File: src/rtl/cpu_bus_arbiter.sv
// -----------------------------------------------------------------------------
// cpu_bus_arbiter
//
// Shares the single CPU-side port of the AXI bridge between the instruction
// fetch port (I, read only) and the load/store port (D, read or write). Only
// one transaction is outstanding at a time. The winner's address, write data
// and byte valids are latched on the grant cycle. Every bridge-facing output
// comes straight from those registers, and so do all acks and read data.
//
// Parameters
//   ADDR_W  address width of every port
//   DATA_W  data width; byte-valid width is DATA_W/8
//   RR_EN   1 = round-robin between I and D, 0 = D always wins when requesting
//
// Ports
//   clk, reset                       clock, synchronous active-high reset
//   i_rd_req / i_rd_addr             I read request (held until i_rd_ack)
//   i_rd_ack / i_rd_data             I completion pulse and registered read data
//   d_rd_req / d_wr_req              D read / write request (held until d_ack)
//   d_addr / d_wdata / d_be          D address, write data, byte valids
//   d_ack / d_rd_data                D completion pulse and registered read data
//   m_r_addr_valid/m_r_addr/
//   m_r_byte_valid                   bridge read request level, address, bytes
//   m_r_data_valid / m_r_data        bridge read data (valid held until request drops)
//   m_w_addr_valid/m_w_addr/
//   m_w_data/m_w_byte_valid          bridge write request level, address, data, bytes
//   m_w_busy                         bridge write busy
// -----------------------------------------------------------------------------
module cpu_bus_arbiter #(
  parameter int ADDR_W = 64,
  parameter int DATA_W = 64,
  parameter int RR_EN  = 1
) (
  input  logic                  clk,
  input  logic                  reset,
  input  logic                  i_rd_req,
  input  logic [ADDR_W-1:0]     i_rd_addr,
  output logic                  i_rd_ack,
  output logic [DATA_W-1:0]     i_rd_data,
  input  logic                  d_rd_req,
  input  logic                  d_wr_req,
  input  logic [ADDR_W-1:0]     d_addr,
  input  logic [DATA_W-1:0]     d_wdata,
  input  logic [DATA_W/8-1:0]   d_be,
  output logic                  d_ack,
  output logic [DATA_W-1:0]     d_rd_data,
  output logic                  m_r_addr_valid,
  output logic [ADDR_W-1:0]     m_r_addr,
  output logic [DATA_W/8-1:0]   m_r_byte_valid,
  input  logic                  m_r_data_valid,
  input  logic [DATA_W-1:0]     m_r_data,
  output logic                  m_w_addr_valid,
  output logic [ADDR_W-1:0]     m_w_addr,
  output logic [DATA_W-1:0]     m_w_data,
  output logic [DATA_W/8-1:0]   m_w_byte_valid,
  input  logic                  m_w_busy
);

  localparam int BE_W = DATA_W / 8;

  typedef enum logic [2:0] {
    ST_IDLE    = 3'd0,
    ST_RD      = 3'd1,
    ST_RD_REL  = 3'd2,
    ST_WR      = 3'd3,
    ST_WR_REL  = 3'd4,
    ST_WR_DONE = 3'd5
  } state_e;

  state_e              state_q;
  logic                rr_q;        // 0: I has priority on a tie, 1: D has priority
  logic                owner_d_q;   // 1: current read belongs to D
  logic                busy_seen_q; // bridge has raised m_w_busy for this write
  logic                i_rd_ack_q;
  logic                d_ack_q;
  logic [DATA_W-1:0]   i_rd_data_q;
  logic [DATA_W-1:0]   d_rd_data_q;
  logic                m_r_addr_valid_q;
  logic [ADDR_W-1:0]   m_r_addr_q;
  logic [BE_W-1:0]     m_r_be_q;
  logic                m_w_addr_valid_q;
  logic [ADDR_W-1:0]   m_w_addr_q;
  logic [DATA_W-1:0]   m_w_data_q;
  logic [BE_W-1:0]     m_w_be_q;

  logic                d_req;
  logic                grant_any;
  logic                grant_d;

  // Arbitration decision, only acted upon while the FSM is idle.
  always_comb begin
    d_req     = d_rd_req | d_wr_req;
    grant_any = i_rd_req | d_req;
    if (RR_EN != 0) begin
      // A lone requester always wins; on a tie the pointer decides.
      grant_d = d_req & (~i_rd_req | rr_q);
    end else begin
      grant_d = d_req;
    end
  end

  // Transaction FSM with all outputs registered.
  always_ff @(posedge clk) begin
    if (reset) begin
      state_q          <= ST_IDLE;
      rr_q             <= 1'b0;
      owner_d_q        <= 1'b0;
      busy_seen_q      <= 1'b0;
      i_rd_ack_q       <= 1'b0;
      d_ack_q          <= 1'b0;
      i_rd_data_q      <= {DATA_W{1'b0}};
      d_rd_data_q      <= {DATA_W{1'b0}};
      m_r_addr_valid_q <= 1'b0;
      m_r_addr_q       <= {ADDR_W{1'b0}};
      m_r_be_q         <= {BE_W{1'b0}};
      m_w_addr_valid_q <= 1'b0;
      m_w_addr_q       <= {ADDR_W{1'b0}};
      m_w_data_q       <= {DATA_W{1'b0}};
      m_w_be_q         <= {BE_W{1'b0}};
    end else begin
      // Acks are single-cycle pulses unless a state below raises them.
      i_rd_ack_q <= 1'b0;
      d_ack_q    <= 1'b0;
      case (state_q)
        ST_IDLE: begin
          if (grant_any) begin
            // Pointer moves to the port that did not win this grant.
            rr_q        <= ~grant_d;
            owner_d_q   <= grant_d;
            busy_seen_q <= 1'b0;
            if (grant_d && d_wr_req) begin
              // A write takes precedence when D raises both requests.
              m_w_addr_q       <= d_addr;
              m_w_data_q       <= d_wdata;
              m_w_be_q         <= d_be;
              m_w_addr_valid_q <= 1'b1;
              state_q          <= ST_WR;
            end else if (grant_d) begin
              m_r_addr_q       <= d_addr;
              m_r_be_q         <= d_be;
              m_r_addr_valid_q <= 1'b1;
              state_q          <= ST_RD;
            end else begin
              // Instruction fetches always read the full word.
              m_r_addr_q       <= i_rd_addr;
              m_r_be_q         <= {BE_W{1'b1}};
              m_r_addr_valid_q <= 1'b1;
              state_q          <= ST_RD;
            end
          end
        end
        ST_RD: begin
          if (m_r_data_valid) begin
            if (owner_d_q) begin
              d_rd_data_q <= m_r_data;
              d_ack_q     <= 1'b1;
            end else begin
              i_rd_data_q <= m_r_data;
              i_rd_ack_q  <= 1'b1;
            end
            m_r_addr_valid_q <= 1'b0;
            state_q          <= ST_RD_REL;
          end
        end
        ST_RD_REL: begin
          // Bridge keeps data valid until it notices the request dropped.
          if (!m_r_data_valid) begin
            state_q <= ST_IDLE;
          end
        end
        ST_WR: begin
          // Completion is the falling edge of busy, not merely busy low.
          if (m_w_busy) begin
            busy_seen_q <= 1'b1;
          end else if (busy_seen_q) begin
            m_w_addr_valid_q <= 1'b0;
            d_ack_q          <= 1'b1;
            state_q          <= ST_WR_REL;
          end
        end
        ST_WR_REL: begin
          state_q <= ST_WR_DONE;
        end
        ST_WR_DONE: begin
          // Gives the bridge one cycle to settle back to idle.
          state_q <= ST_IDLE;
        end
        default: begin
          m_r_addr_valid_q <= 1'b0;
          m_w_addr_valid_q <= 1'b0;
          state_q          <= ST_IDLE;
        end
      endcase
    end
  end

  assign i_rd_ack       = i_rd_ack_q;
  assign i_rd_data      = i_rd_data_q;
  assign d_ack          = d_ack_q;
  assign d_rd_data      = d_rd_data_q;
  assign m_r_addr_valid = m_r_addr_valid_q;
  assign m_r_addr       = m_r_addr_q;
  assign m_r_byte_valid = m_r_be_q;
  assign m_w_addr_valid = m_w_addr_valid_q;
  assign m_w_addr       = m_w_addr_q;
  assign m_w_data       = m_w_data_q;
  assign m_w_byte_valid = m_w_be_q;

endmodule
File: config.mk
export PLATFORM = ihp-sg13g2
export DESIGN_NAME = cpu_bus_arbiter
export DESIGN_NICKNAME = d
export VERILOG_FILES = /design/src/rtl/cpu_bus_arbiter.sv
export SDC_FILE = /design/constraint.sdc
export NUM_CORES = 1
export LEC_CHECK = 0
export BUFFER_PORTS_ARGS = -buffer_cell sg13g2_buf_1
export CORE_MARGIN = 24
export CORE_UTILIZATION = 40
export CTS_CLUSTER_DIAMETER = 100
export DETAILED_ROUTE_END_ITERATION = 10
export PLACE_DENSITY = 0.67
export SLEW_MARGIN = 30
export SYNTH_ARGS = -nofsm -noshare
export SYNTH_HDL_FRONTEND = slang
export SYNTH_SLANG_ARGS = --single-unit
File: constraint.sdc
create_clock -name clk -period 1.4 [get_ports clk]
set_clock_uncertainty 0.1 [all_clocks]
set_input_delay 0.28 -clock clk [delete_from_list [all_inputs] [get_ports clk]]
set_output_delay 0.28 -clock clk [all_outputs]
set_load 0.02 [all_outputs]
File: ihp-sg13g2_excerpts/config.mk
# Excerpt of ihp-sg13g2/config.mk
# The design's config.mk overrides what is set with ?=.
export DONT_USE_CELLS += \
sg13g2_lgcp_1 \
sg13g2_sighold \
sg13g2_slgcp_1 \
sg13g2_dfrbp_2
export IO_PLACER_V ?= Metal2
export IO_PLACER_H ?= Metal3
export MIN_ROUTING_LAYER    ?= Metal2
export MAX_ROUTING_LAYER    ?= Metal5
File: ihp-sg13g2_excerpts/tech.lef
# Excerpt of ihp-sg13g2/lef/sg13g2_tech.lef
LAYER Metal1
  TYPE ROUTING ;
  DIRECTION HORIZONTAL ;
  PITCH 0.42 ;
  WIDTH 0.16 ;
END Metal1
LAYER Metal2
  TYPE ROUTING ;
  DIRECTION VERTICAL ;
  PITCH 0.48 ;
  WIDTH 0.20 ;
END Metal2
LAYER Metal3
  TYPE ROUTING ;
  DIRECTION HORIZONTAL ;
  PITCH 0.42 ;
  WIDTH 0.20 ;
END Metal3
LAYER Metal4
  TYPE ROUTING ;
  DIRECTION VERTICAL ;
  PITCH 0.48 ;
  WIDTH 0.20 ;
END Metal4
LAYER Metal5
  TYPE ROUTING ;
  DIRECTION HORIZONTAL ;
  PITCH 0.42 ;
  WIDTH 0.20 ;
END Metal5
# Excerpt of ihp-sg13g2/lef/sg13g2_stdcell.lef
SITE CoreSite
  CLASS CORE ;
  SIZE 0.48 BY 3.78 ;
END CoreSite
File: ihp-sg13g2_excerpts/setRC.tcl
# Excerpt of ihp-sg13g2/setRC.tcl
# Resistance in kohm and capacitance in pF, per um of wire. Final timing uses extracted values instead.
set_layer_rc -layer Metal2 -resistance 2.53519E-03 -capacitance 1.69121E-04
set_layer_rc -layer Metal3 -resistance 1.54329E-03 -capacitance 1.82832E-04
set_layer_rc -layer Metal4 -resistance 6.31424E-04 -capacitance 1.66454E-04
set_layer_rc -layer Metal5 -resistance 6.84051E-04 -capacitance 8.57431E-05
set_wire_rc -signal -resistance 2.07259E-03 -capacitance 1.73072E-04
set_wire_rc -clock -resistance 2.48603E-03 -capacitance 1.44812E-04
File: ihp-sg13g2_excerpts/cells.lib
/* An excerpt, not the whole library; the values are those that the flow read. Cells: for some kinds
   of gate, the type with the most instances after synthesis. Some cells of the worst setup path
   after layout are included. Some of that path's arcs have their delay table, with only the index
   points near the path's slews and loads. Of an arc's conditions, only those that set its delay on
   the path are kept. Everything else is left out. */
/* ihp-sg13g2/lib/sg13g2_stdcell_typ_1p20V_25C.lib */
library (sg13g2_stdcell_typ_1p20V_25C) {
  delay_model : table_lookup;
  capacitive_load_unit (1,pf);
  leakage_power_unit : "1pW";
  time_unit : "1ns";
  voltage_unit : "1V";
  nom_temperature : 25;
  nom_voltage : 1.2;
  operating_conditions (sg13g2_stdcell_typ_1p20V_25C) {
    process : 1;
    temperature : 25;
    voltage : 1.2;
  }
  lu_table_template (TIMING_DELAY_7x7ds1) {
    variable_1 : input_net_transition;
    variable_2 : total_output_net_capacitance;
  }
  cell (sg13g2_a21oi_1) {
    area : 9.072;
    cell_leakage_power : 114.477;
    pin (Y) {
      direction : "output";
      function : "!((A1*A2)+B1)";
    }
    pin (A1) {
      direction : "input";
      capacitance : 0.00301392;
    }
    pin (A2) {
      direction : "input";
      capacitance : 0.00304949;
    }
    pin (B1) {
      direction : "input";
      capacitance : 0.00287829;
    }
  }
  cell (sg13g2_a221oi_1) {
    area : 14.5152;
    pin (Y) {
      direction : "output";
      function : "!((A1*A2)+(B1*B2)+C1)";
      timing () {
        related_pin : "C1";
        timing_sense : negative_unate;
        timing_type : combinational;
        when : "(!A1 * !A2 * B1 * !B2)";
        cell_rise (TIMING_DELAY_7x7ds1) {
          index_1 ("0.0186, 0.0966");
          index_2 ("0.001, 0.0234, 0.039");
          values ( \
            "0.0608354, 0.227885, 0.341697", \
            "0.0892334, 0.26018, 0.37449" \
          );
        }
      }
    }
    pin (A1) {
      direction : "input";
      capacitance : 0.00296655;
    }
    pin (A2) {
      direction : "input";
      capacitance : 0.00300247;
    }
    pin (B1) {
      direction : "input";
      capacitance : 0.00292453;
    }
    pin (B2) {
      direction : "input";
      capacitance : 0.00302059;
    }
    pin (C1) {
      direction : "input";
      capacitance : 0.0028559;
    }
  }
  cell (sg13g2_buf_2) {
    area : 9.072;
    pin (X) {
      direction : "output";
      function : "A";
      timing () {
        related_pin : "A";
        timing_sense : positive_unate;
        timing_type : combinational;
        cell_rise (TIMING_DELAY_7x7ds1) {
          index_1 ("0.0186, 0.0966");
          index_2 ("0.001, 0.0468");
          values ( \
            "0.0560683, 0.126202", \
            "0.0935084, 0.164723" \
          );
        }
      }
    }
    pin (A) {
      direction : "input";
      capacitance : 0.00261926;
    }
  }
  cell (sg13g2_dfrbpq_1) {
    area : 48.9888;
    cell_leakage_power : 510.516;
    pin (Q) {
      direction : "output";
      function : "IQ";
    }
    pin (CLK) {
      direction : "input";
      capacitance : 0.00276968;
    }
    pin (D) {
      direction : "input";
      capacitance : 0.00141962;
    }
    pin (RESET_B) {
      direction : "input";
      capacitance : 0.00508666;
    }
    ff (IQ,IQN) {
      clear : "RESET_B'";
      clocked_on : "CLK";
      next_state : "D";
    }
  }
  cell (sg13g2_nand2_1) {
    area : 7.2576;
    cell_leakage_power : 81.2456;
    pin (Y) {
      direction : "output";
      function : "!(A*B)";
    }
    pin (A) {
      direction : "input";
      capacitance : 0.00288593;
    }
    pin (B) {
      direction : "input";
      capacitance : 0.00297812;
    }
  }
  cell (sg13g2_nor3_2) {
    area : 16.3296;
    pin (Y) {
      direction : "output";
      function : "!(A+B+C)";
      timing () {
        related_pin : "C";
        timing_sense : negative_unate;
        timing_type : combinational;
        cell_fall (TIMING_DELAY_7x7ds1) {
          index_1 ("0.0186, 0.0966");
          index_2 ("0.001, 0.0468, 0.078");
          values ( \
            "0.0219158, 0.0750388, 0.109612", \
            "0.0433905, 0.121461, 0.158881" \
          );
        }
      }
    }
    pin (A) {
      direction : "input";
      capacitance : 0.00575969;
    }
    pin (B) {
      direction : "input";
      capacitance : 0.0057518;
    }
    pin (C) {
      direction : "input";
      capacitance : 0.00557185;
    }
  }
  cell (sg13g2_o21ai_1) {
    area : 9.072;
    cell_leakage_power : 126.64;
    pin (Y) {
      direction : "output";
      function : "!((A1+A2)*B1)";
    }
    pin (A1) {
      direction : "input";
      capacitance : 0.00337155;
    }
    pin (A2) {
      direction : "input";
      capacitance : 0.0033406;
    }
    pin (B1) {
      direction : "input";
      capacitance : 0.00320963;
    }
  }
  cell (sg13g2_or3_1) {
    area : 12.7008;
    pin (X) {
      direction : "output";
      function : "(A+B+C)";
      timing () {
        related_pin : "A";
        timing_sense : positive_unate;
        timing_type : combinational;
        cell_fall (TIMING_DELAY_7x7ds1) {
          index_1 ("0.0186, 0.0966, 0.174");
          index_2 ("0.001, 0.0234");
          values ( \
            "0.132965, 0.207909", \
            "0.159973, 0.235072", \
            "0.178827, 0.255109" \
          );
        }
      }
    }
    pin (A) {
      direction : "input";
      capacitance : 0.00259423;
    }
    pin (B) {
      direction : "input";
      capacitance : 0.00252763;
    }
    pin (C) {
      direction : "input";
      capacitance : 0.00240308;
    }
  }
}
Use of the excerpt's cells after synthesis
Instances and area
  nand2_1: number 469, area 3403.8 um^2
  dfrbpq_1: number 346, area 16950.1 um^2
  a21oi_1: number 279, area 2531.1 um^2
  o21ai_1: number 77, area 698.5 um^2
  buf_2: number 59, area 535.2 um^2
  nor3_2: number 3, area 49.0 um^2
  a221oi_1: number 2, area 29.0 um^2
  or3_1: number 2, area 25.4 um^2
  types not in the excerpt (18): number 453, area 4528.7 um^2
  all cells: number 1690, area 28750.9 um^2

Cell delays on the worst setup path of the routed design
Loads are pin plus wire capacitance. Wire resistance can move a delay away from a plain table lookup.
Start of the path
  path kind: flip-flop to flip-flop
  launch clock arrival: 0.3419 ns
Arc by arc
  dfrbpq_2: arc CLK to Q, edge in and out rise to fall, input wire delay 0.0000 ns, input slew 0.0261 ns, fanout 7, load capacitance 0.0285 pF, arc delay 0.2077 ns, output arrival 0.5496 ns
  or3_1: arc A to X, edge in and out fall to fall, input wire delay 0.0003 ns, input slew 0.0561 ns, fanout 1, load capacitance 0.0108 pF, arc delay 0.1788 ns, output arrival 0.7287 ns
  a221oi_1: arc C1 to Y, edge in and out fall to rise, input wire delay 0.0003 ns, input slew 0.0567 ns, fanout 2, load capacitance 0.0082 pF, arc delay 0.1290 ns, output arrival 0.8580 ns
  buf_4: arc A to X, edge in and out rise to rise, input wire delay 0.0000 ns, input slew 0.1735 ns, fanout 3, load capacitance 0.0318 pF, arc delay 0.1681 ns, output arrival 1.0261 ns
  buf_2: arc A to X, edge in and out rise to rise, input wire delay 0.0002 ns, input slew 0.0525 ns, fanout 1, load capacitance 0.0106 pF, arc delay 0.0871 ns, output arrival 1.1134 ns
  buf_8: arc A to X, edge in and out rise to rise, input wire delay 0.0001 ns, input slew 0.0337 ns, fanout 8, load capacitance 0.0493 pF, arc delay 0.0817 ns, output arrival 1.1953 ns
  buf_4: arc A to X, edge in and out rise to rise, input wire delay 0.0010 ns, input slew 0.0370 ns, fanout 6, load capacitance 0.0266 pF, arc delay 0.1015 ns, output arrival 1.2979 ns
  and3_1: arc A to X, edge in and out rise to rise, input wire delay 0.0002 ns, input slew 0.0425 ns, fanout 1, load capacitance 0.0070 pF, arc delay 0.1198 ns, output arrival 1.4178 ns
  nor3_2: arc C to Y, edge in and out rise to fall, input wire delay 0.0001 ns, input slew 0.0463 ns, fanout 1, load capacitance 0.0034 pF, arc delay 0.0328 ns, output arrival 1.4507 ns
End of the path
  arrival: 1.4507 ns
  required time: 1.5103 ns
  setup slack: 0.0595 ns

==> flow_summary.json <==
{
  "status": "complete, no violations",
  "power.sequential.fraction_pct": 53.9,
  "grt_overflow": 0,
  "die_w_um": 316,
  "vias": 16000,
  "cp_max_fo": 8,
  "nets": 3254,
  "numPortBuffers": 610,
  "fin_crit_ps": 1340,
  "p_leak_nw": 2060,
  "worst_setup_path_start_kind": "flip-flop",
  "wl_mm": 89.9,
  "dp_hpwl_mm": 73.8,
  "clk_pin_slew_ps": 30,
  "dp.cells": 2786,
  "switching_share_pct": 20.1,
  "fin_area_mm2": 0.0425,
  "clock_latency_ps": 340,
  "drive_gt1_share_pct": 7.87,
  "wl_metal3_mm": 40.9,
  "cts_num_sinks": 346,
  "worstPathArrival_ps": 1450,
  "cap_violations": 0,
  "ys_seq_elements": 346,
  "timing.hold.ws_ps": 36.0,
  "slew_viol_final": 0,
  "power.density_mw_per_mm2": 640,
  "power.internal_w": 0.0217,
  "grt_pass1_vias": 16400,
  "finalSetupViolations": 0,
  "fin_crit_sh_pct": 95.7,
  "dpl-instance-area_mm2": 0.0374,
  "drc": 0,
  "cts_made_buffers": 53,
  "setup.worst_path.class": "flip-flop to flip-flop",
  "final_common_cell": "buf_1",
  "final-instance-count-excl-fill": 2986,
  "firstDrtPassIters": 5,
  "fin_util_pct": 59.9,
  "fmax_mhz": 746,
  "io_pins": 611,
  "synth_xor_area_share_pct": 0,
  "grt_pass1_wl_mm": 129,
  "synth_area_mm2": 0.0288,
  "n_antenna_cell": 0,
  "drv_fanout": 0,
  "synth_comb_area_leader": "simple AND/OR/NAND/NOR gates",
  "rows": 70,
  "metal2Wirelength_mm": 45.2,
  "coreArea_mm2": 0.0709,
  "n_tap_cell": 0,
  "p_switching_w": 0.00547,
  "fillCellCount": 3700,
  "synth-compound-area-share_pct": 11.5,
  "yosys.area_share.simple_pct": 23.6,
  "die_h_um": 316,
  "synth_cell_types": 26,
  "combPwrFrac_pct": 14.8,
  "p_clk_share_pct": 31.3,
  "syn-mean-instance-area_um2": 17.0,
  "final_cell_mix": "buf_1, nand2_1, tiehi",
  "synthMuxAreaShare_pct": 0,
  "yosysWarnings": 1,
  "min_path_type": "input port to flip-flop",
  "cts_buffer_depth": 3,
  "report.power.total_w": 0.0272,
  "synth_cells": 1690,
  "initial_core_util_pct": 40.6,
  "ant_nets": 0,
  "worstMarginPinSlew_ps": 222,
  "gp_congestion": 0.616,
  "ir_worst_vdd_mv": 17.5,
  "cp.required_ps": 1510,
  "area_growth_pct": 47.7,
  "dr_wl_metal4_mm": 3.82,
  "yosysSeqAreaShare_pct": 59.0,
  "die_area_mm2": 0.0999,
  "cts_tree": "done",
  "avgRoutedWirePerCell_um": 30.1,
  "routed_via_density": 5.36,
  "crit_path_end_kind": "flip-flop",
  "drt-initial-drc-count": 1097,
  "hold_viol": 0,
  "cts_root_buf": "buf_8",
  "relSlewSlack_pct": 91.1,
  "h-tree-depth": 3,
  "track_usage_pct": 11.4,
  "antenna_found_initial": 0,
  "grt_max_degree": 9,
  "rsz0062_at_grt": "yes"
}
## area by class of cell
type	count	area (um^2)	share of cell area [%]
Timing Repair Buffer	1042	10300	24.3
Tie cell	346	2510	5.91
Inverter	5	27.2	0.0641
Clock buffer	58	2430	5.73
Multi-Input combinational cell	1189	10200	24.0
Sequential cell	346	17000	39.9
## synth_stat cells
library cell | instances | share of area, %
buf_2 | 59 | 1.9
a221oi_1 | 2 | 0.10
nand3b_1 | 2 | 0.088
buf_8 | 26 | 2.1
buf_4 | 7 | 0.35
dfrbpq_1 | 346 | 59
or3_1 | 2 | 0.088
nand3_1 | 67 | 2.1
nand4_1 | 1 | 0.038
a21oi_1 | 279 | 8.8
nor2_1 | 72 | 1.8
or2_1 | 1 | 0.032
a22oi_1 | 2 | 0.075
buf_1 | 57 | 1.4
and2_1 | 2 | 0.063
nand2b_1 | 75 | 2.4
nor3_2 | 3 | 0.17
nor2b_1 | 3 | 0.095
and3_1 | 65 | 2.9
tiehi | 1 | 0.025
nor3_1 | 64 | 2.0
nor4_1 | 1 | 0.038
a21o_1 | 2 | 0.088
inv_1 | 5 | 0.095
nand2_1 | 469 | 12
o21ai_1 | 77 | 2.4
## critical path, cell delays in order, from the launching register on
cell	delay, ps
dfrbpq_2	210
or3_1	180
a221oi_1	130
buf_4	170
buf_2	90
buf_8	80
buf_4	100
and3_1	120
nor3_2	30
## cell families (layout without fill, tap and decap cells)
group                  count (synthesis)  after routing
AND/OR/NAND/NOR                      827            827
AO/OA/AOI/OAI                        362            362
buffers and inverters                154           1105
flip-flops                           346            346
other                                  1            346
## power by group through the flow
stage                     registers, W  logic [W]  clock network (W)
final                           0.0147    0.00401            0.00850
after global routing            0.0147    0.00437            0.00891
after global placement          0.0147    0.00349                  0
after floorplan                 0.0151    0.00159                  0
after detailed placement        0.0148    0.00355                  0
after CTS                       0.0146    0.00380            0.00858
## through the flow
stage,TNS (ps),setup slack (ps)
6_report,0,59.5
5_1_grt,-86.3,-15.0
4_1_cts,0,4.09
3_5_place_dp,-16710,-310
3_3_place_gp,-16680,-213
2_1_floorplan,0,184
## routing by layer
| layer | global-route usage, % | vias up | share of wire [%] |
|---|---|---|---|
| Metal4 | 0.518 | 0 | 4.3 |
| Metal1 | - | 8148 | - |
| Metal2 | 27.2 | 7397 | 50 |
| Metal3 | 18.6 | 450 | 46 |
| Metal5 | 0 | - | 0 |
## sequential cells by signal, summed over array words and instances (netlist names), 3 cells and up
signal	flops
d_rd_data	64
i_rd_data	64
m_r_addr	64
m_w_addr	64
m_w_data	64
m_r_byte_valid	8
m_w_byte_valid	8
state_q	3
## what timing repair did
action / CTS / global route
setup buffers: 4 / 5
gates resized for setup: 5 / 62
pin swaps: 2 / 6
cloned: 0 / 0
hold buffers: 127 / 7
hold endpoints to repair: 156 / 7
endpoints found under the setup margin: 41 / 160
## path summary, 6_finish.rpt
kind,from,to,slack (ps),depth (start not counted)
setup reg to reg,state_q[0],m_r_addr[16],60,8
hold / removal,d_addr[28],m_w_addr[28],40,3
hold reg to reg,d_rd_data[44],d_rd_data[44],190,2
setup / recovery,state_q[0],m_r_addr[16],60,8
Note: power is estimated with default switching activity, not from simulation.
